File: src/rtl/mem_port_arbiter.sv
// ----------------------------------------------------------------------------
// mem_port_arbiter
//
// Shares one single-ported unified instruction/data memory between the fetch
// stage (IF port) and the load/store path (D port). One transaction is in
// flight at a time. The winner's fields are registered onto the mem_* port
// and held until mem_ack. The read data is then registered into the winning
// port's rdata register, and that port gets a one-cycle ack.
//
// Data has priority over fetch. A data streak counter bounds how many
// consecutive D grants may be issued while a fetch is waiting, so fetch
// cannot starve.
//
// Ports
//   clk, rst_n                      clock, asynchronous active-low reset
//   if_req, if_addr                 fetch request (held until if_ack)
//   if_ack, if_rdata                fetch completion pulse, registered data
//   d_req, d_we, d_addr,
//   d_wdata, d_be                   load/store request (held until d_ack)
//   d_ack, d_rdata                  data completion pulse, registered data
//   mem_req, mem_we, mem_addr,
//   mem_wdata, mem_be               memory request, held until mem_ack
//   mem_ack, mem_rdata              memory completion, rdata valid with ack
//   busy                            high whenever a transfer is in progress
// ----------------------------------------------------------------------------
module mem_port_arbiter #(
    parameter int ADDR_W       = 32,
    parameter int DATA_W       = 32,
    parameter int MAX_D_STREAK = 4
) (
    input  logic                clk,
    input  logic                rst_n,

    input  logic                if_req,
    input  logic [ADDR_W-1:0]   if_addr,
    output logic                if_ack,
    output logic [DATA_W-1:0]   if_rdata,

    input  logic                d_req,
    input  logic                d_we,
    input  logic [ADDR_W-1:0]   d_addr,
    input  logic [DATA_W-1:0]   d_wdata,
    input  logic [DATA_W/8-1:0] d_be,
    output logic                d_ack,
    output logic [DATA_W-1:0]   d_rdata,

    output logic                mem_req,
    output logic                mem_we,
    output logic [ADDR_W-1:0]   mem_addr,
    output logic [DATA_W-1:0]   mem_wdata,
    output logic [DATA_W/8-1:0] mem_be,
    input  logic                mem_ack,
    input  logic [DATA_W-1:0]   mem_rdata,

    output logic                busy
);

    localparam int BE_W     = DATA_W / 8;
    localparam int STREAK_W = $clog2(MAX_D_STREAK + 1);
    localparam logic [STREAK_W-1:0] STREAK_MAX = STREAK_W'(MAX_D_STREAK);

    typedef enum logic [1:0] {
        IDLE,
        BUSY_F,
        BUSY_D,
        RESP
    } state_t;

    state_t              state;
    logic [STREAK_W-1:0] streak;
    logic                grant_d;

    // Data wins unless a fetch is waiting and data has used up its streak.
    assign grant_d = d_req && (!if_req || (streak != STREAK_MAX));

    assign busy = (state != IDLE);

    // NOTE: all state and registered outputs are assigned with <= so every
    // read in this block sees the value from before the clock edge.
    always_ff @(posedge clk or negedge rst_n) begin
        if (!rst_n) begin
            state     <= IDLE;
            streak    <= '0;
            mem_req   <= 1'b0;
            mem_we    <= 1'b0;
            mem_addr  <= '0;
            mem_wdata <= '0;
            mem_be    <= '0;
            if_ack    <= 1'b0;
            d_ack     <= 1'b0;
            if_rdata  <= '0;
            d_rdata   <= '0;
        end else begin
            // NOTE: acks default low here so they are single-cycle pulses
            // without a separate clear path in every state.
            if_ack <= 1'b0;
            d_ack  <= 1'b0;

            case (state)
                IDLE: begin
                    if (grant_d) begin
                        mem_req   <= 1'b1;
                        mem_we    <= d_we;
                        mem_addr  <= d_addr;
                        mem_wdata <= d_wdata;
                        mem_be    <= d_be;
                        state     <= BUSY_D;
                        // Streak only counts D grants that made a fetch wait.
                        if (if_req) begin
                            if (streak != STREAK_MAX) begin
                                streak <= streak + 1'b1;
                            end
                        end else begin
                            streak <= '0;
                        end
                    end else if (if_req) begin
                        mem_req   <= 1'b1;
                        mem_we    <= 1'b0;
                        mem_addr  <= if_addr;
                        mem_wdata <= '0;
                        mem_be    <= {BE_W{1'b1}};
                        state     <= BUSY_F;
                        streak    <= '0;
                    end else begin
                        streak <= '0;
                    end
                end

                BUSY_F: begin
                    if (mem_ack) begin
                        if_rdata <= mem_rdata;
                        mem_req  <= 1'b0;
                        if_ack   <= 1'b1;
                        state    <= RESP;
                    end
                end

                BUSY_D: begin
                    // Stores capture mem_rdata as well; the data port sees
                    // whatever the memory returned with its ack.
                    if (mem_ack) begin
                        d_rdata <= mem_rdata;
                        mem_req <= 1'b0;
                        d_ack   <= 1'b1;
                        state   <= RESP;
                    end
                end

                RESP: begin
                    // Ack is visible this cycle; a held request is sampled
                    // again in the following IDLE cycle.
                    state <= IDLE;
                end

                default: begin
                    state <= IDLE;
                end
            endcase
        end
    end

endmodule

File: config.mk
export PLATFORM = ihp-sg13g2
export DESIGN_NAME = mem_port_arbiter
export DESIGN_NICKNAME = d
export VERILOG_FILES = /design/src/rtl/mem_port_arbiter.sv
export SDC_FILE = /design/constraint.sdc
export NUM_CORES = 1
export LEC_CHECK = 0
export ABC_AREA = 1
export BUFFER_PORTS_ARGS = -buffer_cell sg13g2_buf_2
export CORE_AREA = 20 20 203 152
export DETAILED_ROUTE_END_ITERATION = 8
export DIE_AREA = 0 0 223 172
export PLACE_DENSITY = 0.91
export SLEW_MARGIN = 20
export SYNTH_ARGS = -nofsm -noshare
export SYNTH_HDL_FRONTEND = slang
export SYNTH_SLANG_ARGS = --single-unit
File: constraint.sdc
create_clock -name clk -period 1 [get_ports clk]
set_input_delay 0.2 -clock clk [delete_from_list [all_inputs] [get_ports clk]]
set_output_delay 0.2 -clock clk [all_outputs]
set_load 0.05 [all_outputs]
### Yosys cells after proc, flatten, opt, wreduce, memory -nomap -nowiden

Cells that the tools add are included.

| operators by class | value |
|---|---|
| add/sub/neg operators | 1 |
| reduce and logical (&&, ||, !) cells | 14 |
| equality and inequality tests | 7 |
| muxes and demuxes | 22 |

Operator list:

| operator | count |
|---|---|
| two-way mux 32 bit | 4 |
| AND reduction 2 bit | 5 |
| two-way mux 3 bit | 3 |
| two-way mux 1 bit | 8 |
| two-way mux 4 bit | 2 |
| two-way mux 2 bit | 3 |
| inequality test 3 bit, second input constant | 2 |
| one-hot mux 2 bit (3 select lines) | 1 |
| nonzero test 2 bit | 3 |
| == test 2 bit, second input constant | 2 |
| adder 3 x 1 -> 3 bit, second input constant | 1 |
| inequality test 3 x 2 -> 1 bit, second input constant | 1 |
| AND reduction 3 bit | 1 |
| == test 2 x 1 -> 1 bit, second input constant | 1 |
| zero test 2 bit | 1 |
| inequality test 2 x 1 -> 1 bit, second input constant | 1 |
| one-hot mux 1 bit (2 select lines) | 1 |
| OR reduction 2 bit | 1 |
| logical AND 1 bit | 1 |
| zero test 1 bit | 1 |
| logical OR 1 bit | 1 |

| storage, ports and cells | value |
|---|---|
| bits of input ports | 138 |
| register bits | 141 |
| output and inout port bits | 137 |

### Logic depth before layout (Yosys ltp)

Gate-level depths: netlist of the first run.

| depth | value |
|---|---|
| word-level depth | 5 |
| gate-level depth with buffers | 10 |
| gate-level depth less buffers | 8 |

### Worst setup path after synthesis of the first run

Ideal clock, no wire load.

| timing | value |
|---|---|
| path type | input to register |
| from | input port d_req |
| to | register mem_wdata[11] |
| slack | 0.112 ns |
| stages | 7 |
| path buffers | 4 |
| required time | 0.873 ns |
| arrival time | 0.762 ns |
| cell sequence | buf_8 o21ai_1 buf_8 inv_16 buf_16 buf_8 o21ai_1 |

| between the ends | value |
|---|---|
| longest elaborated chain between the ends | 3 |

RTL lines:

| item | RTL line | source |
|---|---|---|
| start: declaration | 39 | `input logic d_req,` |
| logical AND 1 bit (*) | 74 | `assign grant_d = d_req && (!if_req \|\| (streak != STREAK_MAX));` |
| nonzero test 2 bit (no line) | - |  |
| AND reduction 2 bit (no line) | - |  |
| end signal: assignment | 105 | `mem_wdata <= d_wdata;` |
| end: declaration | 50 | `output logic [DATA_W-1:0] mem_wdata,` |

Mark *: on every way between the ends. The rest lies on a longest branch, timed or not.
A chain may end at the register's enable or synchronous reset.

### Worst setup path after layout of the first run

| timing | value |
|---|---|
| from | register state[0] |
| to | output port busy |

| between the ends | value |
|---|---|
| longest elaborated chain between the ends | 1 |

RTL lines:

| item | RTL line | source |
|---|---|---|
| start: declaration | 69 | `state_t state;` |
| start signal: assignment | 82 | `state <= IDLE;` |
| start signal: assignment | 107 | `state <= BUSY_D;` |
| start signal: assignment | 122 | `state <= BUSY_F;` |
| nonzero test 2 bit | 76 | `assign busy = (state != IDLE);` |
| end: declaration | 55 | `output logic busy` |

Every way passes these cells.

==> metrics, run 1 <==
status finished, violations left; violated checks max-fanout violations, negative setup slack; post-route clock period utilization 1.045; post-synthesis to final-layout area growth 50.42%; power density of the placed cells 1771 nW/um^2; Main synth FF type sg13g2_dfrbpq_1; worst-case hold path end point mem_wdata[27]$_DFFE_PN0P_; setup TNS -0.08377 ns; DIE WIDTH 223 um; classification of the worst-slack hold path input port to register; aggregate global routing overflow 0; clock skew 0.007074 ns; transition time at the pin with the least slew margin 0.2394 ns; routed length per instance 30.05 um; CTS tree built; Distinct cells, synth 24; tightest hold margin 0.01529 ns; Critical Path Source Type register; destination of the worst register-to-register timing path mem_addr[11]$_DFFE_PN0P_; wirelength, routed 32.82 mm; Final #Nets 1,219; Filler cells 938; RePlAce Congestion 0.6065; fraction of synthesized cell area taken by the top area cell type 0.5968; count of vias placed by the detailed router 6,094; number of routed nets with antenna violations 0; largest area contributor in the netlist sg13g2_dfrbpq_1; time the worst path needs with I/O delays and setup 1.045 ns; proportion of synthesized chip area in sequential cells 0.5968; vias in the first global route 6,321; Required @ worst endpoint 0.80 ns; Hold Violations, Final 0; number of optimization iterations in the first detailed-route pass 5; Setup crit end kind output port; startpoint of the most critical register-to-register path state[0]$_DFFE_PN0P_; total placed cells including tap cells 1,007; clock transition time at the flip-flop clock pins of the worst setup and hold paths 0.03 ns; I/O pin count 275; amount of wire on Metal4 after detailed routing 1.181 mm; final core utilization 0.7426; Leakage 566.7 nW; vias per inst 5.581; total die area 38,360 sq um; max-fanout violation count 1; Syn Inst Count 658; net count of the mapped netlist 796; wire length the detailed router placed on Metal2 16.59 mm; starting density of the core 0.4937; maximum number of pins on one net before global-route repair 17; Pins Over Slew Limit 0; Netlist Area Pre-Place 11,570 sq um; headroom to the max-slew limit 0.9045; startpoint-to-endpoint class of the critical path register to output port; hold path cells 3; R2R depth 9; Post-route DRC 0; number of antenna violations at the first check in global routing 0; Root Driver sg13g2_buf_8; Mapped Avg Cell Area 17.59 sq um; IO buf count 274; buffers from clock root to sink, at most 3; violation count after the first detailed-routing iteration 346; CTS sink count 141; Layout Cells excl Fill 1,092; leading cell types by total area after synthesis sg13g2_dfrbpq_1, sg13g2_nand2_1, sg13g2_o21ai_1, sg13g2_nand3_1, sg13g2_nand3b_1; Core Region 23,440 sq um; number of levels the H-tree was split into 5; count of max-cap constraint violations 0; max frequency 0.9572 GHz; FF-to-FF setup slack -0.02 ns; site row count 34; Peak VDD IR 0.04555 V; Tapcell Cnt 0; fraction of layout instances using a drive strength above 1 0.3929; height of the chip 172 um; setup repair after global routing missed its margin yes; list of most frequent post-synthesis cells sg13g2_dfrbpq_1, sg13g2_nand2_1, sg13g2_inv_1; number of setup violations in the final report 5; warnings from Yosys 1; Detail Route Metal3 WL 15.03 mm; CP Data Arrival Time 0.84 ns; pre-CTS setup slack -0.2350 ns; Hold Startpoint d_wdata[27]; flops & latches, synth 141; number of CTS-inserted buffers 49; GRT Util Overall 0.1073; wire length of the first global-routing pass 46.27 mm; PnR worst setup slack -0.04471 ns; most numerous cell in the Yosys netlist sg13g2_dfrbpq_1; Post-DP HPWL 24.40 mm; number of inserted diodes 0; worst-path maximum fanout 2; Clk Latency, worst-skew pair 0.37 ns
==> worst max path at each step <==
stage	start	end	slack (ns)
after global routing	state[0]$_DFFE_PN0P_	busy	-0.10
after floorplan	d_req	mem_wdata[11]$_DFFE_PN0P_	0.11
after detailed placement	d_req	mem_addr[2]$_DFFE_PN0P_	-0.23
after global placement	d_req	mem_addr[12]$_DFFE_PN0P_	0.008
after CTS	state[1]$_DFFE_PN0P_	busy	-0.04
final	state[0]$_DFFE_PN0P_	busy	-0.04
==> routing by layer <==
metal,vias up,global-route usage,part of all wire
Metal5,-,0,0.00058
Metal1,3094,-,-
Metal2,2774,0.2567,0.51
Metal4,4,0.001405,0.036
Metal3,222,0.1796,0.46
==> cells in the final DEF (no fill, tap or decap), types with 2 or more instances in the layout <==
cell type | Yosys | layout
sg13g2_buf_2 | 9 | 291
sg13g2_dfrbpq_1 | 141 | 136
sg13g2_nand2_1 | 107 | 106
sg13g2_inv_1 | 74 | 86
sg13g2_buf_8 | 16 | 77
sg13g2_o21ai_1 | 67 | 67
sg13g2_nand3_1 | 66 | 66
sg13g2_buf_1 | 8 | 47
sg13g2_nor2_1 | 42 | 40
sg13g2_nand2b_1 | 33 | 33
sg13g2_a21oi_1 | 34 | 32
sg13g2_nand3b_1 | 32 | 32
sg13g2_buf_16 | 2 | 30
sg13g2_dlygate4sd3_1 | 0 | 10
sg13g2_buf_4 | 9 | 10
sg13g2_nor2_2 | 3 | 5
sg13g2_dfrbpq_2 | 0 | 5
sg13g2_nand2_2 | 3 | 4
sg13g2_a22oi_1 | 4 | 4
sg13g2_a21oi_2 | 1 | 3
sg13g2_inv_4 | 1 | 2
sg13g2_nor2b_1 | 2 | 2
==> power by group <==
part           switching, mW  internal (mW)
combinational           7.45           4.27
clock                   2.06           4.77
sequential              1.02           11.3
==> repair_timing <==
item                                   CTS  global route
setup buffers                            6             9
hold buffers                             9             1
endpoints found under the hold margin    9             1
resized for setup                       18            49
pin swaps                                3            33
setup endpoints to repair               24            88
==> registers in the layout, indices dropped and copies added (netlist names) <==
signal     cells
d_rdata       32
if_rdata      32
mem_wdata     32
mem_addr      32
mem_we         1
streak         3
state          2
mem_req        1
if_ack         1
mem_be         4
d_ack          1
==> cells by family after synthesis <==
group                  synth area share
XOR/XNOR                       0.002508
flip-flops                       0.5968
buffers and inverters            0.1032
AO/OA/AOI/OAI                   0.08417
AND/OR/NAND/NOR                  0.2134
==> cell type report <==
class | instances | area, sq um | area share
repair buffers | 416 | 4962 | 0.2850
clock buffers | 49 | 1504 | 0.08640
clock inverters | 13 | 70.76 | 0.004065
multi-input cells | 396 | 3495 | 0.2007
inverters | 77 | 460.9 | 0.02647
flip-flops and latches | 141 | 6916 | 0.3973
==> critical path: stages, from the launching register on <==
cell and delay (ns):
sg13g2_dfrbpq_2 0.18, sg13g2_nor2_2 0.08, sg13g2_buf_2 0.10, sg13g2_inv_4 0.04
sg13g2_buf_16 0.08
==> metrics by stage <==
step                total power, mW  instance area (sq um)
floorplan                     18.94                  11570
global placement              22.49                  14990
detailed placement            22.85                  15000
CTS                           30.03                  16880
global route                  31.98                  17410
finish                        30.83                  17410
No activity file was read; power rests on OpenSTA's default activity.
==> run 2, diff against run 1 <==
Settings changed: CORE_AREA 20 20 203 152 to 20 20 174 177, DIE_AREA 0 0 223 172 to 0 0 194 197.
==> metrics, run 2 (synthesized netlist as in run 1, its figures left out) <==
headroom to the max-slew limit 0.9110 (+0.006460); startpoint-to-endpoint class of the critical path register to register; max frequency 0.9519 GHz (-0.55%); worst-path maximum fanout 7 (+5); wirelength, routed 35.40 mm (+7.9%); number of levels the H-tree was split into 5 (unchanged); max-fanout violation count 1 (unchanged); aggregate global routing overflow 0 (unchanged); starting density of the core 0.4984 (+0.004629); amount of wire on Metal4 after detailed routing 2.235 mm (+89%); number of antenna violations at the first check in global routing 0 (unchanged); CP Data Arrival Time 1.26 ns (+0.42 ns); post-route clock period utilization 1.050 (+0.005771); wire length of the first global-routing pass 48.72 mm (+5.3%); number of inserted diodes 0 (unchanged); maximum number of pins on one net before global-route repair 17 (unchanged); buffers from clock root to sink, at most 3 (unchanged); highest-count cells in the layout ignoring fill and taps sg13g2_buf_2, sg13g2_dfrbpq_1, sg13g2_nand2_1, sg13g2_inv_1, sg13g2_o21ai_1; post-synthesis to final-layout area growth 50.76%; number of CTS-inserted buffers 49 (unchanged); Post-route DRC 0 (unchanged); Critical Path Source Type register; transition time at the pin with the least slew margin 0.2232 ns (-0.01620 ns); Filler cells 902 (-3.8%); final core utilization 0.7513 (+0.008681); Setup crit end kind register; clock skew 0.01353 ns (+0.006461 ns); number of setup violations in the final report 6 (+1); GRT Util Overall 0.1149 (+0.007592); site row count 40 (+18%); Core Region 23,220 sq um (-0.93%); Peak VDD IR 0.02475 V (-46%); Hold Violations, Final 0 (unchanged); DIE WIDTH 194 um (-13%); total die area 38,220 sq um (-0.36%); clock transition time at the flip-flop clock pins of the worst setup and hold paths 0.03 ns (about the same); PnR worst setup slack -0.05048 ns (-0.005771 ns); CTS tree built; count of vias placed by the detailed router 6,511 (+6.8%); number of optimization iterations in the first detailed-route pass 5 (unchanged); wire length the detailed router placed on Metal2 19.51 mm (+18%); count of max-cap constraint violations 0 (unchanged); Final #Nets 1,240 (+1.7%); violation count after the first detailed-routing iteration 524 (+51%); pre-CTS setup slack -0.2710 ns (-0.03596 ns); start point of the critical path state[0]$_DFFE_PN0P_; Tapcell Cnt 0 (unchanged); Leakage 553.9 nW (-2.3%); height of the chip 197 um (+15%); RePlAce Congestion 0.5902 (-2.7%); Pins Over Slew Limit 0 (unchanged); fraction of layout instances using a drive strength above 1 0.3783 (-0.01460); sequential cell area 6916 sq um (unchanged); vias in the first global route 6,380 (+0.93%); power density of the placed cells 1761 nW/um^2 (-0.53%); Post-DP HPWL 23.63 mm (-3.2%); Required @ worst endpoint 1.21 ns (+0.41 ns); classification of the worst-slack hold path input port to register; vias per inst 5.850 (+4.8%); routed length per instance 31.81 um (+5.8%); CTS sink count 141 (unchanged); destination of the worst register-to-register timing path mem_wdata[24]$_DFFE_PN0P_; startpoint of the most critical register-to-register path state[0]$_DFFE_PN0P_; hold path cells 3 (unchanged); area taken by multi-input logic gates 3484 sq um (-0.31%); Clk Latency, worst-skew pair 0.37 ns (about the same); violated checks max-fanout violations, negative setup slack; time the worst path needs with I/O delays and setup 1.050 ns (+0.005771 ns); Hold Startpoint d_wdata[0]; end point of the critical path mem_wdata[24]$_DFFE_PN0P_; status finished, violations left; R2R depth 8 (-1); number of routed nets with antenna violations 0 (unchanged); Detail Route Metal3 WL 13.64 mm (-9.3%); setup repair after global routing missed its margin yes; most common cell after layout, fill and taps aside sg13g2_buf_2; I/O pin count 275 (unchanged); IO buf count 274 (unchanged); Root Driver sg13g2_buf_8; FF-to-FF setup slack -0.05 ns (-0.03 ns); setup TNS -0.1396 ns (-0.05579 ns)
run 2: how the worst min path moves through the flow:
stage,end,slack [ns]
floorplan,d_ack$_DFF_PN0_,0.30
global route,d_rdata[30]$_DFFE_PN0P_,0.002
detailed placement,if_rdata[20]$_DFFE_PN0P_,0.28
finish,mem_wdata[0]$_DFFE_PN0P_,0.02
CTS,d_rdata[7]$_DFFE_PN0P_,0.0006
global placement,if_rdata[11]$_DFFE_PN0P_,0.28
run 2: repair_timing:
item | 4_1_cts | 5_1_grt
hold buffers | 20 | 7
resized for setup | 21 | 62
endpoints found under the setup margin | 29 | 90
setup buffers | 4 | 23
pin swaps | 5 | 30
hold endpoints to repair | 20 | 7
run 2: cell type report:
type                            instances  area share
Sequential cell                       141      0.3964
Inverter                               77     0.02652
Clock buffer                           49     0.08620
Clock inverter                         13    0.004055
Timing Repair Buffer                  437      0.2872
Multi-Input combinational cell        396      0.1996
run 2: stage by stage:
stage | power [mW] | hold slack, ns | instance area [sq um] | cells
5_1_grt | 31.85 | 0.001618 | 17450 | 1113
3_5_place_dp | 22.32 | 0.2820 | 14590 | 1002
3_3_place_gp | 21.95 | 0.2772 | 14560 | 998
4_1_cts | 29.50 | 0.0005997 | 16630 | 1087
2_1_floorplan | 18.94 | 0.2970 | 11570 | 658
6_report | 30.74 | 0.01969 | 17450 | 1113
run 2: where the power goes:
part           internal [mW]  switching [mW]
clock                   4.78            2.10
sequential              11.3            1.02
combinational           4.06            7.52
run 2: critical path, cell delays in order (launching register included):
cell             delay, ns
sg13g2_dfrbpq_2       0.18
sg13g2_nor2_2         0.07
sg13g2_o21ai_1        0.10
sg13g2_buf_8          0.12
sg13g2_inv_16         0.04
sg13g2_buf_16         0.07
sg13g2_buf_16         0.07
sg13g2_nand3_1        0.13
sg13g2_o21ai_1        0.12
run 2: per-layer routing:
layer,track usage,share of wire,up-vias
Metal4,0.006548,0.063,2
Metal1,-,-,3136
Metal5,0,0.00034,-
Metal2,0.3123,0.55,3087
Metal3,0.1568,0.39,286
==> run 3, diff against run 2 <==
Settings changed: CELL_PAD_IN_SITES_DETAIL_PLACEMENT set to 0, CELL_PAD_IN_SITES_GLOBAL_PLACEMENT set to 2, CORE_AREA 20 20 174 177 to 20 20 215 218, DIE_AREA 0 0 194 197 to 0 0 235 238, PLACE_DENSITY 0.91 to 0.9.
==> metrics, run 3 (synthesized netlist as in run 1, its figures left out) <==
headroom to the max-slew limit 0.9047 (-0.006244); site row count 51 (+28%); number of antenna violations at the first check in global routing 0 (unchanged); number of CTS-inserted buffers 49 (unchanged); highest-count cells in the layout ignoring fill and taps sg13g2_buf_2, sg13g2_dfrbpq_1, sg13g2_nand2_1, sg13g2_inv_1, sg13g2_o21ai_1; Detail Route Metal3 WL 14.11 mm (+3.4%); Setup crit end kind output port; Post-DP HPWL 24.44 mm (+3.4%); Final #Nets 1,254 (+1.1%); count of vias placed by the detailed router 5,899 (-9.4%); CTS tree built; Leakage 1395 nW (+150%); routed length per instance 27.52 um (-13%); wire length the detailed router placed on Metal2 16.50 mm (-15%); IO buf count 274 (unchanged); Required @ worst endpoint 0.80 ns (-0.41 ns); Peak VDD IR 0.03007 V (+22%); setup TNS -0.03001 ns (+0.1095 ns); wirelength, routed 31.01 mm (-12%); total die area 55,930 sq um (+46%); GRT Util Overall 0.07079 (-0.04412); startpoint-to-endpoint class of the critical path register to output port; most common cell after layout, fill and taps aside sg13g2_buf_2; Root Driver sg13g2_buf_8; transition time at the pin with the least slew margin 0.2389 ns (+0.01566 ns); highest routed layer Metal4; PnR worst setup slack -0.03001 ns (+0.02047 ns); Tapcell Cnt 0 (unchanged); Filler cells 2,206 (+140%); clock skew 0.004774 ns (-0.008760 ns); number of routed nets with antenna violations 0 (unchanged); buffers from clock root to sink, at most 3 (unchanged); start point of the critical path state[0]$_DFFE_PN0P_; CTS sink count 141 (unchanged); clock transition time at the flip-flop clock pins of the worst setup and hold paths 0.02 ns (about the same); CP Data Arrival Time 0.83 ns (-0.43 ns); post-layout total power 30.23 mW (-1.6%); post-route clock period utilization 1.030 (-0.02047); number of inserted diodes 0 (unchanged); Pins Over Slew Limit 0 (unchanged); DIE WIDTH 235 um (+21%); power density of the placed cells 1714 nW/um^2 (-2.7%); Hold Startpoint d_we; count of max-cap constraint violations 0 (unchanged); final core utilization 0.4705 (-0.2808); setup repair after global routing missed its margin yes; vias in the first global route 6,270 (-1.7%); max-fanout violation count 1 (unchanged); number of levels the H-tree was split into 5 (unchanged); height of the chip 238 um (+21%); I/O pin count 275 (unchanged); fraction of layout instances using a drive strength above 1 0.3665 (-0.01180); number of setup violations in the final report 1 (-5); wire length of the first global-routing pass 44.99 mm (-7.6%); vias per inst 5.234 (-11%); RePlAce Congestion 0.5729 (-2.9%); post-synthesis to final-layout area growth 52.34%; amount of wire on Metal4 after detailed routing 399 um (-82%); pre-CTS setup slack -0.07555 ns (+0.1954 ns); time the worst path needs with I/O delays and setup 1.030 ns (-0.02047 ns); violation count after the first detailed-routing iteration 245 (-53%); Critical Path Source Type register; classification of the worst-slack hold path input port to register; tightest hold margin 0.02067 ns (+0.0009748 ns); max frequency 0.9709 GHz (+2.0%); Clk Latency, worst-skew pair 0.37 ns (about the same); number of optimization iterations in the first detailed-route pass 4 (-1); aggregate global routing overflow 0 (unchanged); maximum number of pins on one net before global-route repair 17 (unchanged); status finished, violations left; violated checks max-fanout violations, negative setup slack; Core Region 37,480 sq um (+61%); worst-path maximum fanout 2 (-5); Hold Violations, Final 0 (unchanged); startpoint of the most critical register-to-register path state[1]$_DFFE_PN0P_; Post-route DRC 0 (unchanged); starting density of the core 0.3088 (-0.1895)
run 3: cell count changes in the layout (fill, tap and decap cells not counted), moves of 2 or more:
| cell | before | now |
|---|---|---|
| sg13g2_dlygate4sd3_1 | 27 | 48 |
| sg13g2_buf_4 | 13 | 15 |
| sg13g2_dfrbpq_1 | 136 | 139 |
| sg13g2_buf_1 | 58 | 53 |
| sg13g2_dfrbpq_2 | 5 | 2 |
| sg13g2_buf_16 | 30 | 27 |
run 3: final timing paths:
kind | to | slack [ns] | cells past startpoint
max | busy | -0.03 | 4
max in group asynchronous | mem_addr[9]$_DFFE_PN0P_ | 0.47 | 3
max reg2reg | d_rdata[1]$_DFFE_PN0P_ | 0.03 | 7
min in group asynchronous | if_rdata[6]$_DFFE_PN0P_ | 0.26 | 2
min reg2reg | if_rdata[13]$_DFFE_PN0P_ | 0.29 | 2
min | mem_we$_DFFE_PN0P_ | 0.02 | 3
run 3: final cells by class:
class | instances | area (sq um) | share of cell area
clock buffers | 49 | 1504 | 0.08531
clock inverters | 13 | 70.76 | 0.004013
inverters | 77 | 468.1 | 0.02655
multi-input cells | 396 | 3476 | 0.1972
flip-flops and latches | 141 | 6911 | 0.3920
repair buffers | 451 | 5202 | 0.2950
run 3: worst max-delay path: stages (launching register included):
cell	delay, ns
sg13g2_dfrbpq_2	0.18
sg13g2_nor2_2	0.09
sg13g2_buf_8	0.10
sg13g2_inv_8	0.02
sg13g2_buf_16	0.07
run 3: through the flow:
step | std cells | cell area (sq um)
floorplan | 658 | 11570
global placement | 1005 | 14770
detailed placement | 1005 | 14770
CTS | 1113 | 17160
global route | 1127 | 17630
finish | 1127 | 17630
run 3: what timing repair did:
action,4_1_cts,5_1_grt
gates cloned,0,0
hold endpoints to repair,47,4
hold buffers,44,4
pin swaps,1,21
setup buffers,2,12
resized for setup,13,34
endpoints found under the setup margin,9,95
run 3: power breakdown:
part / internal [mW] / switching, mW
logic: 4.13 / 7.20
registers: 11.2 / 0.825
clock network: 4.78 / 2.06
total: 20.1 / 10.1
run 3: per-layer routing:
layer   vias up  GRT usage
Metal1     3157          -
Metal2     2675     0.1714
Metal3       67     0.1169
Metal4        0          0
Metal5        -          0
